### src/rtl/fifo_rd_packer.sv
// fifo_rd_packer: read-side client of the async FIFO (read clock domain).
// Drains the first-word-fall-through port and packs PACK words of DSIZE bits
// into one beat on a valid/ready stream. The first-popped word lands in the
// low bits. A flush emits the partially filled beat together with its word
// count.
// Optional build macro FIFO_RD_TIMEOUT_EN adds an idle counter. After TIMEOUT
// idle cycles with words held, it raises the flush request internally.
module fifo_rd_packer #(
  parameter int DSIZE   = 8,
  parameter int PACK    = 4,
  parameter int TIMEOUT = 16
) (
  input  logic                    rclk,
  input  logic                    rrst,
  input  logic [DSIZE-1:0]        rdata,
  input  logic                    rempty,
  output logic                    rinc,
  input  logic                    flush,
  output logic [PACK*DSIZE-1:0]   out_data,
  output logic [$clog2(PACK):0]   out_cnt,
  output logic                    out_valid,
  input  logic                    out_ready
);

  localparam int CW = $clog2(PACK);
  localparam int OW = $clog2(PACK) + 1;
  localparam int AW = (PACK - 1) * DSIZE;
  localparam logic [CW-1:0] CNT_LAST = CW'(PACK - 1);
  localparam logic [OW-1:0] CNT_FULL = OW'(PACK);

  // Parameter legality is checked when the design is elaborated.
  if (PACK < 2 || PACK > 16) begin : g_bad_pack
    $error("fifo_rd_packer: PACK must be in 2..16");
  end
  if (TIMEOUT < 1 || TIMEOUT > 255) begin : g_bad_timeout
    $error("fifo_rd_packer: TIMEOUT must be in 1..255");
  end

  // IDLE means no words are held (cnt = 0). FILL means a partial beat is
  // accumulating. The output register is tracked separately by out_valid_r.
  typedef enum logic [0:0] {
    ST_IDLE = 1'b0,
    ST_FILL = 1'b1
  } state_t;

  state_t                 state_r, state_s;
  logic [CW-1:0]          cnt_r, cnt_s;
  logic [AW-1:0]          acc_r, acc_s;
  logic [PACK*DSIZE-1:0]  out_data_r, out_data_s;
  logic [OW-1:0]          out_cnt_r, out_cnt_s;
  logic                   out_valid_r, out_valid_s;
  logic                   flush_pend_r, flush_pend_s;
  logic                   slot_free_s;
  logic                   emit_partial_s;
  logic                   pop_s;
  logic                   complete_s;
  logic                   flush_req_s;

  // Output-slot availability, partial-emit decision and pop qualification.
  always_comb begin
    slot_free_s    = !out_valid_r || out_ready;
    emit_partial_s = flush_pend_r && (state_r == ST_FILL) && slot_free_s;
    pop_s          = !rrst && !rempty && !emit_partial_s &&
                     ((cnt_r != CNT_LAST) || slot_free_s);
    complete_s     = pop_s && (cnt_r == CNT_LAST);
  end

  assign rinc      = pop_s;
  assign out_data  = out_data_r;
  assign out_cnt   = out_cnt_r;
  assign out_valid = out_valid_r;

`ifdef FIFO_RD_TIMEOUT_EN
  localparam logic [7:0] IDLE_LAST = 8'(TIMEOUT - 1);

  logic [7:0] idle_r, idle_s;
  logic       timeout_hit_s;

  // The idle counter advances while words are held and nothing moves. The
  // hit fires on the cycle in which the counter reaches TIMEOUT.
  always_comb begin
    idle_s        = idle_r;
    timeout_hit_s = 1'b0;
    if (pop_s || emit_partial_s) begin
      idle_s = 8'd0;
    end else if (state_r == ST_FILL) begin
      if (idle_r == IDLE_LAST) begin
        timeout_hit_s = 1'b1;
      end else begin
        timeout_hit_s = 1'b0;
      end
      if (idle_r != 8'hFF) begin
        idle_s = idle_r + 8'd1;
      end else begin
        idle_s = idle_r;
      end
    end else begin
      idle_s = 8'd0;
    end
  end

  // Idle counter register.
  always_ff @(posedge rclk or posedge rrst) begin
    if (rrst) begin
      idle_r <= 8'd0;
    end else begin
      idle_r <= idle_s;
    end
  end

  assign flush_req_s = flush || timeout_hit_s;
`else
  assign flush_req_s = flush;
`endif

  // Next-state logic for the fill FSM, accumulator, output register and flush.
  always_comb begin
    state_s      = state_r;
    cnt_s        = cnt_r;
    acc_s        = acc_r;
    out_data_s   = out_data_r;
    out_cnt_s    = out_cnt_r;
    out_valid_s  = out_valid_r;
    flush_pend_s = flush_pend_r;

    case (state_r)
      ST_IDLE: begin
        if (pop_s) begin
          state_s = ST_FILL;
        end else begin
          state_s = ST_IDLE;
        end
      end
      ST_FILL: begin
        if (complete_s || emit_partial_s) begin
          state_s = ST_IDLE;
        end else begin
          state_s = ST_FILL;
        end
      end
      default: begin
        state_s = ST_IDLE;
      end
    endcase

    // A transfer empties the slot unless a new beat loads in the same cycle.
    if (out_ready) begin
      out_valid_s = 1'b0;
    end else begin
      out_valid_s = out_valid_r;
    end

    if (complete_s) begin
      out_data_s  = {rdata, acc_r};
      out_cnt_s   = CNT_FULL;
      out_valid_s = 1'b1;
      cnt_s       = '0;
      acc_s       = '0;
    end else if (emit_partial_s) begin
      // Unused words are already zero because the accumulator is cleared on every emit.
      out_data_s  = {{DSIZE{1'b0}}, acc_r};
      out_cnt_s   = {1'b0, cnt_r};
      out_valid_s = 1'b1;
      cnt_s       = '0;
      acc_s       = '0;
    end else if (pop_s) begin
      for (int i = 0; i < PACK - 1; i++) begin
        if (cnt_r == CW'(i)) begin
          acc_s[i*DSIZE +: DSIZE] = rdata;
        end else begin
          acc_s[i*DSIZE +: DSIZE] = acc_r[i*DSIZE +: DSIZE];
        end
      end
      cnt_s = cnt_r + CW'(1);
    end else begin
      cnt_s = cnt_r;
    end

    // A full beat also satisfies a pending or simultaneous flush.
    if (complete_s || emit_partial_s) begin
      flush_pend_s = 1'b0;
    end else if (flush_req_s && ((state_r == ST_FILL) || pop_s)) begin
      flush_pend_s = 1'b1;
    end else begin
      flush_pend_s = flush_pend_r;
    end
  end

  // State and datapath registers. Reset discards held words and any pending beat.
  always_ff @(posedge rclk or posedge rrst) begin
    if (rrst) begin
      state_r      <= ST_IDLE;
      cnt_r        <= '0;
      acc_r        <= '0;
      out_data_r   <= '0;
      out_cnt_r    <= '0;
      out_valid_r  <= 1'b0;
      flush_pend_r <= 1'b0;
    end else begin
      state_r      <= state_s;
      cnt_r        <= cnt_s;
      acc_r        <= acc_s;
      out_data_r   <= out_data_s;
      out_cnt_r    <= out_cnt_s;
      out_valid_r  <= out_valid_s;
      flush_pend_r <= flush_pend_s;
    end
  end

endmodule

### config.mk
export PLATFORM = asap7
export DESIGN_NAME = fifo_rd_packer
export DESIGN_NICKNAME = d
export VERILOG_FILES = /design/src/rtl/fifo_rd_packer.sv
export SDC_FILE = /design/constraint.sdc
export NUM_CORES = 1
export LEC_CHECK = 0
export BUFFER_PORTS_ARGS = -buffer_cell BUFx2_ASAP7_75t_R
export CAP_MARGIN = 40
export CORE_ASPECT_RATIO = 0.5
export CORE_MARGIN = 1
export CORE_UTILIZATION = 35
export CORNER = BC
export CTS_BUF_LIST = BUFx2_ASAP7_75t_R BUFx4_ASAP7_75t_R BUFx8_ASAP7_75t_R
export CTS_CLUSTER_SIZE = 28
export DETAILED_ROUTE_END_ITERATION = 12
export SETUP_SLACK_MARGIN = 20.0
export SYNTH_ARGS = -nofsm -noshare
export SYNTH_HDL_FRONTEND = slang
export SYNTH_SLANG_ARGS = --single-unit
### constraint.sdc
# times in ps, capacitances in fF
create_clock -name rclk -period 205 [get_ports rclk]
set_input_delay 10.25 -clock rclk [delete_from_list [all_inputs] [get_ports rclk]]
set_output_delay 10.25 -clock rclk [all_outputs]
set_load 5 [all_outputs]
### asap7_excerpts/config.mk
# Some lines of asap7/config.mk
# A value set with ?= is a default, which the design's own settings replace.
export DONT_USE_CELLS          = *x1p*_ASAP7* *xp*_ASAP7*
export DONT_USE_CELLS          += SDF* ICG*
export MIN_ROUTING_LAYER       ?= M2
export MIN_CLK_ROUTING_LAYER   ?= M4
export MAX_ROUTING_LAYER       ?= M7
### asap7_excerpts/tech.lef
# Some lines of asap7/lef/asap7_tech_1x_201209.lef
LAYER M1
  TYPE ROUTING ;
  DIRECTION VERTICAL ;
  PITCH 0.036 ;
  WIDTH 0.018 ;
END M1
LAYER M2
  TYPE ROUTING ;
  DIRECTION HORIZONTAL ;
  WIDTH 0.018 ;
  PITCH 0.045 0.036 ;
END M2
LAYER M3
  TYPE ROUTING ;
  DIRECTION VERTICAL ;
  PITCH 0.036 ;
  WIDTH 0.018 ;
END M3
LAYER M4
  TYPE ROUTING ;
  DIRECTION HORIZONTAL ;
  PITCH 0.048 ;
  WIDTH 0.024 ;
END M4
LAYER M5
  TYPE ROUTING ;
  DIRECTION VERTICAL ;
  PITCH 0.048 ;
  WIDTH 0.024 ;
END M5
LAYER M6
  TYPE ROUTING ;
  DIRECTION HORIZONTAL ;
  PITCH 0.064 ;
  WIDTH 0.032 ;
END M6
LAYER M7
  TYPE ROUTING ;
  DIRECTION VERTICAL ;
  PITCH 0.064 ;
  WIDTH 0.032 ;
  TYPE ROUTING ;
  DIRECTION VERTICAL ;
END M7
# Some lines of asap7/lef/asap7sc7p5t_28_R_1x_220121a.lef
SITE asap7sc7p5t
  CLASS CORE ;
  SIZE 0.054 BY 0.270 ;
END asap7sc7p5t
### asap7_excerpts/setRC.tcl
# Some lines of asap7/setRC.tcl
# Resistance in kohm and capacitance in fF, per um of wire. Final timing uses extracted values instead.
set_layer_rc -layer M2 -resistance 4.62311E-02 -capacitance 1.84542E-01
set_layer_rc -layer M3 -resistance 3.63251E-02 -capacitance 1.53955E-01
set_layer_rc -layer M4 -resistance 2.03083E-02 -capacitance 1.89434E-01
set_layer_rc -layer M5 -resistance 1.93005E-02 -capacitance 1.71593E-01
set_layer_rc -layer M6 -resistance 1.18619E-02 -capacitance 1.76146E-01
set_layer_rc -layer M7 -resistance 1.25311E-02 -capacitance 1.47030E-01
set_wire_rc -signal -resistance 3.23151E-02 -capacitance 1.73323E-01
set_wire_rc -clock -resistance 5.13971E-02 -capacitance 1.44549E-01
### asap7_excerpts/cells.lib
/* Excerpt of the cell library that the flow read, with its values unchanged. Cells: for some kinds
   of gate, the type with the most instances after synthesis (run 1). It also covers part of the
   worst setup path after layout (run 1). Delay tables are given for some arcs of that path, cut to
   the rows and columns near its slews and loads. Units and nominal conditions, the same in each
   file, are given once. Other cells, attributes and tables are omitted. */
/* asap7/lib/NLDM/asap7sc7p5t_AO_RVT_FF_nldm_211120.lib.gz */
library (asap7sc7p5t_AO_RVT_FF_nldm_211120) {
  delay_model : table_lookup;
  capacitive_load_unit (1,ff);
  leakage_power_unit : "1pW";
  time_unit : "1ps";
  voltage_unit : "1V";
  nom_temperature : 0;
  nom_voltage : 0.77;
  operating_conditions (PVT_0P77V_0C) {
    process : 1;
    temperature : 0;
    voltage : 0.77;
  }
  cell (AOI21x1_ASAP7_75t_R) {
    area : 0.11664;
    leakage_power () {
      value : 80.7926;
    }
    pin (Y) {
      direction : output;
      function : "(!A1 * !B) + (!A2 * !B)";
    }
    pin (A1) {
      direction : input;
      capacitance : 1.23979;
    }
    pin (A2) {
      direction : input;
      capacitance : 1.08977;
    }
    pin (B) {
      direction : input;
      capacitance : 1.24162;
    }
  }
}
/* asap7/lib/NLDM/asap7sc7p5t_INVBUF_RVT_FF_nldm_220122.lib.gz */
library (asap7sc7p5t_INVBUF_RVT_FF_nldm_211120) {
  lu_table_template (delay_template_7x7_x1) {
    variable_1 : input_net_transition;
    variable_2 : total_output_net_capacitance;
  }
  cell (BUFx3_ASAP7_75t_R) {
    area : 0.08748;
    pin (Y) {
      direction : output;
      function : "A";
      timing () {
        related_pin : "A";
        timing_sense : positive_unate;
        timing_type : combinational;
        cell_fall (delay_template_7x7_x1) {
          index_1 ("5, 10, 20");
          index_2 ("2.88, 5.76, 11.52");
          values ( \
            "13.7857, 16.5021, 21.2998", \
            "15.4008, 18.1104, 22.91", \
            "18.4813, 21.196, 26.0084" \
          );
        }
      }
    }
    pin (A) {
      direction : input;
      capacitance : 0.693513;
    }
  }
  cell (INVx1_ASAP7_75t_R) {
    area : 0.04374;
    leakage_power () {
      value : 32.6162;
    }
    pin (Y) {
      direction : output;
      function : "!A";
    }
    pin (A) {
      direction : input;
      capacitance : 0.683716;
    }
  }
}
/* asap7/lib/NLDM/asap7sc7p5t_OA_RVT_FF_nldm_211120.lib.gz */
library (asap7sc7p5t_OA_RVT_FF_nldm_211120) {
  cell (OA21x2_ASAP7_75t_R) {
    area : 0.10206;
    leakage_power () {
      value : 118.393;
    }
    pin (Y) {
      direction : output;
      function : "(A1 * B) + (A2 * B)";
    }
    pin (A1) {
      direction : input;
      capacitance : 0.618357;
    }
    pin (A2) {
      direction : input;
      capacitance : 0.64849;
    }
    pin (B) {
      direction : input;
      capacitance : 0.636321;
    }
  }
}
/* asap7/lib/NLDM/asap7sc7p5t_SIMPLE_RVT_FF_nldm_211120.lib.gz */
library (asap7sc7p5t_SIMPLE_RVT_FF_nldm_250407) {
  lu_table_template (delay_template_7x7) {
    variable_1 : input_net_transition;
    variable_2 : total_output_net_capacitance;
  }
  cell (AND3x1_ASAP7_75t_R) {
    area : 0.08748;
    pin (Y) {
      direction : output;
      function : "(A * B * C)";
      timing () {
        related_pin : "B";
        timing_sense : positive_unate;
        timing_type : combinational;
        cell_fall (delay_template_7x7) {
          index_1 ("20, 40");
          index_2 ("0.72, 1.44, 2.88");
          values ( \
            "15.1641, 17.1399, 20.6945", \
            "18.8253, 20.8739, 24.4796" \
          );
        }
      }
    }
    pin (A) {
      direction : input;
      capacitance : 0.653322;
    }
    pin (B) {
      direction : input;
      capacitance : 0.612447;
    }
    pin (C) {
      direction : input;
      capacitance : 0.645417;
    }
  }
  cell (OR4x1_ASAP7_75t_R) {
    area : 0.10206;
    pin (Y) {
      direction : output;
      function : "(A) + (B) + (C) + (D)";
      timing () {
        related_pin : "D";
        timing_sense : positive_unate;
        timing_type : combinational;
        cell_fall (delay_template_7x7) {
          index_1 ("10, 20, 40");
          index_2 ("2.88, 5.76, 11.52");
          values ( \
            "33.85, 41.7729, 55.8902", \
            "35.3639, 43.2724, 57.4055", \
            "37.8695, 45.8455, 59.9948" \
          );
        }
      }
    }
    pin (A) {
      direction : input;
      capacitance : 0.65693;
    }
    pin (B) {
      direction : input;
      capacitance : 0.613645;
    }
    pin (C) {
      direction : input;
      capacitance : 0.612334;
    }
    pin (D) {
      direction : input;
      capacitance : 0.630443;
    }
  }
}
/* asap7/lib/NLDM/asap7sc7p5t_SEQ_RVT_FF_nldm_220123.lib */
library (asap7sc7p5t_SEQ_RVT_FF_nldm_220123) {
  lu_table_template (delay_template_7x7) {
    variable_1 : input_net_transition;
    variable_2 : total_output_net_capacitance;
  }
  cell (DFFASRHQNx1_ASAP7_75t_R) {
    area : 0.37908;
    leakage_power () {
      value : 190.671;
    }
    pin (QN) {
      direction : output;
      function : "IQN";
      timing () {
        related_pin : "CLK";
        timing_sense : non_unate;
        timing_type : rising_edge;
        cell_fall (delay_template_7x7) {
          index_1 ("5, 10, 20, 40");
          index_2 ("2.88, 5.76");
          values ( \
            "46.7566, 56.3899", \
            "48.2945, 57.9249", \
            "51.0991, 60.73", \
            "55.2367, 64.8754" \
          );
        }
      }
    }
    pin (CLK) {
      direction : input;
      capacitance : 0.503152;
    }
    pin (D) {
      direction : input;
      capacitance : 0.623429;
    }
    pin (RESETN) {
      direction : input;
      capacitance : 0.802909;
    }
    pin (SETN) {
      direction : input;
      capacitance : 1.16446;
    }
    ff (IQN,IQNN) {
      clear : "!SETN";
      clocked_on : "CLK";
      next_state : "!D";
      preset : "!RESETN";
    }
  }
}
; Use of the excerpt's cells after synthesis (run 1)
[synth_cell_usage]
columns = cell, n, total_area_um2
row1 = DFFASRHQNx1, 64, 24.261
row2 = INVx1, 49, 2.143
row3 = OA21x2, 44, 4.491
row4 = AOI21x1, 26, 3.033
row5 = AND3x1, 19, 1.662
row6 = OR4x1, 2, 0.204
row7 = BUFx3, 1, 0.087
row8 = other types (19), 122, 13.851
row9 = total, 327, 49.732

; Worst setup path after layout (run 1), arc by arc
; With extracted wires. A load is pins plus wire; the timer also models wire resistance, so a delay can differ from the table's value at that load.
[layout_path_start]
path_kind = reg-to-output
launch_clock_arrival_ps = 45.5
[layout_arcs]
columns = cell, arc, edges, wire_delay_in_ps, input_transition_ps, fanout, load_cap_fF, arc_delay_ps
row1 = DFFASRHQNx1, CLK to QN, rise to fall, 0.0, 15.6, 4, 3.98, 53.4
row2 = OR4x1, D to Y, fall to fall, 0.3, 33.5, 4, 3.19, 37.8
row3 = AND3x1, B to Y, fall to fall, 0.3, 23.1, 1, 0.90, 16.2
row4 = BUFx3, A to Y, fall to fall, 0.1, 7.4, 1, 5.35, 16.6
[layout_path_end]
t_arrival_ps = 170.8
required_time_ps = 194.8
path_slack_ps = 24.0

==> results.yml, run 1 <==
status:
  status: "finished, final reports clean"
hold_path:
  worstHoldPathType: "in2reg"
routing:
  wl_m3_um: 467
  detail_route.wirelength_um: 1040
  routed-wl-m4_um: 83
  via_per_inst: 6.704
  routed_wire_length_per_instance_um: 2.012
  initialDrtViolationCount: 99
  drtAntennaViolNets: 0
  detailroute.via_count: 3466
  first_pass_iters: 3
  drt_drc_violations_left: 0
  drt-m2-wl_um: 452
power:
  power.leakage_nw: 27.32
  p_per_area_mw_per_mm2: 44360
  internal_power_mw: 1.526
  power_frac_clock_pct: 12.8
  worst_ir_drop_vdd_uv: 7811
  switch_share_pct: 42.55
  relative_contribution_of_combinational_cells_to_total_power_pct: 53.5
  report.power.total_mw: 2.656
  power.share.sequential_pct: 33.7
  net-switching-power_mw: 1.130
logic_synthesis:
  synth_cells: 327
  postSynthRegisterBits: 64
  post_synth_fa_ha_maj_area_fraction_pct: 0
  yosysTopAreaCell: "DFFASRHQNx1"
  dominant_combinational_cell_family_by_area_after_synthesis: "compound AO/OA/AOI/OAI gates"
  area_of_the_mapped_netlist_sq_um: 49.73
  synthDistinctLibCells: 26
  post_synth_and_or_nand_nor_area_fraction_pct: 9.147
  synth_compound_gate_area_share_pct: 31.81
  synth_area_leaders: "DFFASRHQNx1 49%, OA21x2 9.0%, AOI22x1 7.0%, AOI21x1 6.1%, INVx1 4.3%"
  synth_largest_type_area_fraction_pct: 48.78
  sequential_element_share_of_the_synthesized_area_pct: 48.78
  synth-xor-area-share_pct: 0
  avgSynthCellArea_sq_um: 0.1521
  yosysWarningCount: 1
timing:
  max_freq_mhz: 5524
  finalHoldViolations: 0
  drv_slew: 0
  setup_repair_after_global_routing_missed_its_margin: "true"
  timing.slew.headroom_pct: 74.04
  worst_slew_pin_slew_ps: 83.06
  period_minus_slack_ps: 181.0
  postLayoutSetupSlackWorst_ps: 23.97
  fin_setup_tns_ps: 0
  finalCritPeriodShare_pct: 88.31
  final_setup_violating_endpoints: 0
  fin_skew_ps: 2.374
placed_design:
  dp_hpwl_um: 718.5
  gpl.final_weighted_congestion: 0.5481
  count_of_input_and_output_buffers: 49
  dp_slack_ps: 29.01
clocking:
  insertion_delay_ps: 46
  cts_sinks: 64
  cts_max_path_bufs: 2
  cts.root.buffer_cell: "BUFx4"
  cts_max_level: 3
  cts_tree: "built"
  worst_setup_hold_path_clk_slew_ps: 16
  cts-buffers-inserted: 9
final_layout:
  antennaDiodeCount: 0
  multi_input_comb_area_sq_um: 20.57
  fin_nets: 466
  register_area_sq_um: 24.26
  fillers: 708
  final_layout_size_suffix_gt1_share_pct: 34.57
  syn2layout_area_growth_pct: 20.38
  final_core_util_pct: 44.01
die:
  fp.coreArea_sq_um: 136.0
  fp.dieH_um: 10.43
  top_level_ports: 50
  floorplan.die_area_sq_um: 196.7
  fp.dieW_um: 18.86
  initial_core_util_pct: 36.56
  rows: 30
setup_path:
  critical_path.startpoint_type: "register"
  worstPathArrival_ps: 171
  setup.worst_path.end_class: "output port"
  critical_path.max_fanout: 4
  worstPathRequired_ps: 195
  critPathKind: "reg2out"
grt:
  grt.overflow.total: 0
  grt_max_degree: 33
  globalRouteTotalUtil_pct: 6.587
  global_route_wire_length_before_repair_um: 1639
  grt_pass1_vias: 3158
flow_run:
  cap_viol_max_count: 0
[placed cells by master (no fill, tap or decap), types with 7 or more instances in the layout]
master | synthesis | layout
AOI21x1 | 26 | 26
OA22x2 | 8 | 8
OR3x1 | 8 | 8
BUFx6f | 5 | 7
OAI22x1 | 8 | 8
NAND2x1 | 11 | 10
BUFx3 | 1 | 13
AO21x1 | 12 | 12
OA21x2 | 44 | 44
INVx1 | 49 | 48
DFFASRHQNx1 | 64 | 64
AOI22x1 | 24 | 24
BUFx2 | 20 | 59
AND3x1 | 19 | 19
TIEHIx1 | 1 | 64
BUFx4 | 0 | 9
OAI21x1 | 8 | 8
[flip-flops by register name, indices dropped and copies added (netlist names)]
register      flops
out_cnt           3
out_data         32
state_r           1
flush_pend_r      1
cnt_r             2
acc_r            24
out_valid         1
[power groups by stage]
stage          clock, mW  sequential (mW)  combinational (mW)
2_1_floorplan          0            0.888                1.18
3_3_place_gp           0            0.905                1.39
3_5_place_dp           0            0.908                1.39
4_1_cts            0.345            0.897                1.42
5_1_grt            0.359            0.909                1.48
6_report           0.339            0.896                1.42
[cell type report]
type | instances | share of cell area (%)
flip-flops and latches | 64 | 40.53
tie cells | 64 | 4.676
clock buffers | 12 | 2.411
repair buffers | 81 | 11.18
well taps | 60 | 2.923
clock inverters | 3 | 0.3166
multi-input cells | 184 | 34.36
inverters | 49 | 3.604
[through the flow]
stage | cell area (sq um) | instances | hold WS (ps)
detailed placement | 56.72 | 486 | 37.66
CTS | 59.73 | 517 | 1.963
global placement | 56.72 | 486 | 37.20
global route | 59.87 | 517 | 0.8090
floorplan | 52.49 | 390 | 20.47
finish | 59.87 | 517 | 3.292
[worst paths after layout]
check,from,end,slack [ps],cells past startpoint
worst max-delay path,out_valid,rinc,24,3
max in group asynchronous,rrst,out_data[14],136,4
worst max register to register,state_r,out_data[22],24,5
worst min-delay path,flush,flush_pend_r,3,4
worst min register to register,acc_r[15],out_data[15],38,1
min in group asynchronous,rrst,flush_pend_r,4,3
[kinds of logic (layout without fill, tap and decap cells)]
family,Yosys count,in the layout
AOI/OAI and AO/OA,134,134
DFF,64,64
and+or+nand+nor,50,50
buffers and inverters,78,145
other,1,64
[layer usage]
layer,vias up,share of wire (%),GRT usage [%]
M6,0,0,0
M1,1304,-,-
M5,0,3.6,2.094
M4,42,8.0,2.281
M7,-,0,0
M2,1942,43,16.21
M3,178,45,11.78
[cell usage after synthesis, drive strengths merged]
cell type   n
DFFASRHQN  64
INV        49
OA21       44
BUF        29
AOI21      26
AOI22      24
AND3       19
AO21       12
NAND2      11
OA22        8
OAI21       8
OAI22       8
OR3         8
OR2         4
NOR2        3
NOR3        2
OA211       2
OR4         2
AND2        1
AO22        1
AO32        1
TIEHI       1
[critical path, cell delays in order, from the launching register on]
cell,delay [ps]
DFFASRHQNx1,53
OR4x1,38
AND3x1,16
BUFx3,17
[what timing repair did]
item	4_1_cts	5_1_grt
setup buffers	5	0
gates resized for setup	2	4
hold endpoints to repair	55	0
endpoints found under the setup margin	1	9
gates cloned	0	0
pin swaps	2	0
hold buffers	11	0
Note: power is estimated with default switching activity, not from simulation.
==> run 2, diff against run 1 <==
ABC_AREA = 1   (was default)
CORE_MARGIN = 1.2   (was 1)
TNS_END_PERCENT = 100   (was default)
==> run 2 against run 1 <==
Sequential share of layout area is 0.92 points higher. Clock power up 15%. Largest cell class unchanged. Synthesized cell count down 12%.
==> results.yml, run 2 <==
status:
  status: "finished, final reports clean"
clocking:
  cts.root.buffer_cell: "BUFx4"
  cts_tree: "built"
  cts_sinks: 64
  insertion_delay_ps: 46
  cts_max_path_bufs: 2
  worst_setup_hold_path_clk_slew_ps: 16
  cts_max_level: 3
  cts-buffers-inserted: 9
setup_path:
  critPathBufInv: 4
  worstPathRequired_ps: 237
  worst_path_max_delay_cell: "DFFASRHQNx1"
  r2r.worst_path.cells: 9
  timing.critical_path.depth: 9
  critical_path.max_fanout: 6
  regToRegSetupSlack_ps: 16
  critPathTopFamily: "buffers and inverters"
  critical_path.startpoint_type: "register"
  regToRegEndpoint: "acc_r[20]"
  crit_end: "acc_r[20]"
  critPathKind: "reg2reg"
  crit-reg2reg-launch: "out_valid"
  cell_by_cell_listing_of_the_critical_path: "NOR2x1, NOR2x1, BUFx3, AOI21x1, BUFx6f, BUFx6f, BUFx16f, NAND2x2, OAI21x1"
  timing.critical_path.slowest_cell_delay_ps: 46
  setup.worst_path.end_class: "register"
  setup.worst_path.start: "out_valid"
  worstPathArrival_ps: 221
grt:
  grt_pass1_vias: 2660
  globalRouteTotalUtil_pct: 5.475
  global_route_wire_length_before_repair_um: 1311
  grt.overflow.total: 0
  grt_max_degree: 44
routing:
  drtAntennaViolNets: 0
  wl_m3_um: 400
  drt-m2-wl_um: 378
  first_pass_iters: 4
  detail_route.wirelength_um: 889
  detailroute.via_count: 2974
  initialDrtViolationCount: 41
  routed_wire_length_per_instance_um: 1.736
  routed-wl-m4_um: 78
  via_per_inst: 5.809
  drt_drc_violations_left: 0
timing:
  finalCritPeriodShare_pct: 92.32
  fin_skew_ps: 3.103
  final.hold.worst_slack_ps: 1.017
  finalHoldViolations: 0
  fin_setup_tns_ps: 0
  drv_slew: 0
  period_minus_slack_ps: 189.3
  worst_slew_pin_slew_ps: 77.71
  max_freq_mhz: 5284
  timing.slew.headroom_pct: 75.72
  postLayoutSetupSlackWorst_ps: 15.74
  setup_repair_after_global_routing_missed_its_margin: "true"
  final_setup_violating_endpoints: 0
placed_design:
  dp_slack_ps: 24.48
  placedInstanceArea_sq_um: 51.85
  dp_hpwl_um: 548.8
  count_of_input_and_output_buffers: 49
  gpl.final_weighted_congestion: 0.5199
final_layout:
  final_common_cell: "BUFx2"
  antennaDiodeCount: 0
  syn2layout_area_growth_pct: 34.73
  mostFrequentLayoutCells: "70 x BUFx2, 65 x INVx1, 64 x DFFASRHQNx1, 64 x TIEHIx1, 56 x OAI21x1"
  final_layout_size_suffix_gt1_share_pct: 30.26
  post-route-cell-area_sq_um: 58.54
  fin_nets: 464
  largest_reg_flops: 32
power:
  worst_ir_drop_vdd_uv: 11580
  net-switching-power_mw: 1.176
  switch_share_pct: 43.87
  power.leakage_nw: 28.19
  power.share.sequential_pct: 30.0
  internal_power_mw: 1.504
  power_frac_clock_pct: 14.5
  relative_contribution_of_combinational_cells_to_total_power_pct: 55.5
  p_per_area_mw_per_mm2: 45790
die:
  fp.coreArea_sq_um: 118.8
  initial_core_util_pct: 36.57
  fp.dieH_um: 10.28
  fp.dieW_um: 18.16
  floorplan.die_area_sq_um: 186.6
  top_level_ports: 50
  rows: 28
logic_synthesis:
  synth_largest_type_area_fraction_pct: 55.84
  synthDistinctLibCells: 20
  avgSynthCellArea_sq_um: 0.1503
  yosysWarningCount: 1
  postSynthRegisterBits: 64
  yosysTopAreaCell: "DFFASRHQNx1"
  area_of_the_mapped_netlist_sq_um: 43.45
  most_numerous_cell_in_the_yosys_netlist: "INVx1"
  sequential_element_share_of_the_synthesized_area_pct: 55.84
  ys.flop_type: "DFFASRHQNx1"
  synth_area_leaders: "DFFASRHQNx1 56%, OAI21x1 15%, NAND2x1 12%, INVx1 6.6%, NAND2x2 2.7%"
  netlist_top_cells_count: "66 x INVx1, 64 x DFFASRHQNx1, 60 x NAND2x1"
  postSynth.asyncResetShare_pct: 100.0
  synth_cells: 289
hold_path:
  worstHoldPathType: "in2reg"
flow_run:
  cap_viol_max_count: 0
[run 2: cell count changes after synthesis, moves of 9 or more]
cell     before  now
BUFx2        20    3
INVx1        49   66
AO21x1       12    3
NAND2x1      11   60
OAI21x1       8   56
OA21x2       44    3
AOI22x1      24    0
AOI21x1      26    6
AND3x1       19    0
[run 2: layout make-up]
type                       count  area (sq um)
clock inverter                 1       0.08748
multi-input combinational    146         15.53
tap                           56         1.633
timing repair buffer          98         9.229
sequential                    64         24.26
clock buffer                  15         1.866
tie                           64         2.799
inverter                      68         3.135
fill                         635         60.26
[run 2: worst min path at each step]
| stage | startpoint | to | cells after the start | slack, ps |
|---|---|---|---|---|
| 2_1_floorplan | rdata[0] | out_data[24] | 2 | 13 |
| 3_3_place_gp | flush | flush_pend_r | 3 | 28 |
| 3_5_place_dp | flush | flush_pend_r | 3 | 28 |
| 4_1_cts | rrst | out_cnt[2] | 4 | 0.4 |
| 5_1_grt | flush | flush_pend_r | 5 | 0.8 |
| 6_report | out_ready | out_valid | 5 | 1 |
[run 2: what timing repair did]
item | CTS | global route
cloned | 0 | 6
pin swaps | 2 | 11
setup buffers | 8 | 5
endpoints found under the setup margin | 1 | 58
hold buffers | 20 | 1
hold endpoints to repair | 59 | 1
resized for setup | 6 | 26
[run 2: power by group through the flow]
| stage | sequential [mW] | clock, mW | combinational, mW |
|---|---|---|---|
| floorplan | 0.808 | 0 | 1.01 |
| global placement | 0.820 | 0 | 1.21 |
| detailed placement | 0.821 | 0 | 1.22 |
| CTS | 0.804 | 0.393 | 1.28 |
| global route | 0.814 | 0.407 | 1.56 |
| finish | 0.803 | 0.389 | 1.49 |
[run 2: stage by stage]
step / util (%) / std cells / power (mW)
finish: 49.28 / 512 / 2.680
global placement: 43.37 / 455 / 2.031
global route: 49.28 / 512 / 2.780
CTS: 47.23 / 500 / 2.476
detailed placement: 43.64 / 456 / 2.037
floorplan: - / 352 / 1.816
[run 2: cells by family (layout without fill, tap and decap cells)]
group | count (synthesis) | in the layout | synth area share (%)
AO/OA/AOI/OAI | 68 | 68 | 17.95
XOR/XNOR | 1 | 1 | 0.3691
buffers and inverters | 78 | 182 | 9.128
flip-flops | 64 | 64 | 55.84
other | 1 | 64 | 0.1007
AND/OR/NAND/NOR | 77 | 77 | 16.61
[run 2: worst min-delay path, cell delays in order]
cell	delay (ps)
BUFx2	10
BUFx2	12
NOR2x1	11
INVx1	10
NAND2x1	7
[run 2: layer usage]
layer / part of all wire (%) / global-route usage [%]
M4: 8.8 / 2.357
M7: 0 / 0
M3: 45 / 9.700
M5: 3.6 / 1.979
M6: 0 / 0
M2: 43 / 12.97
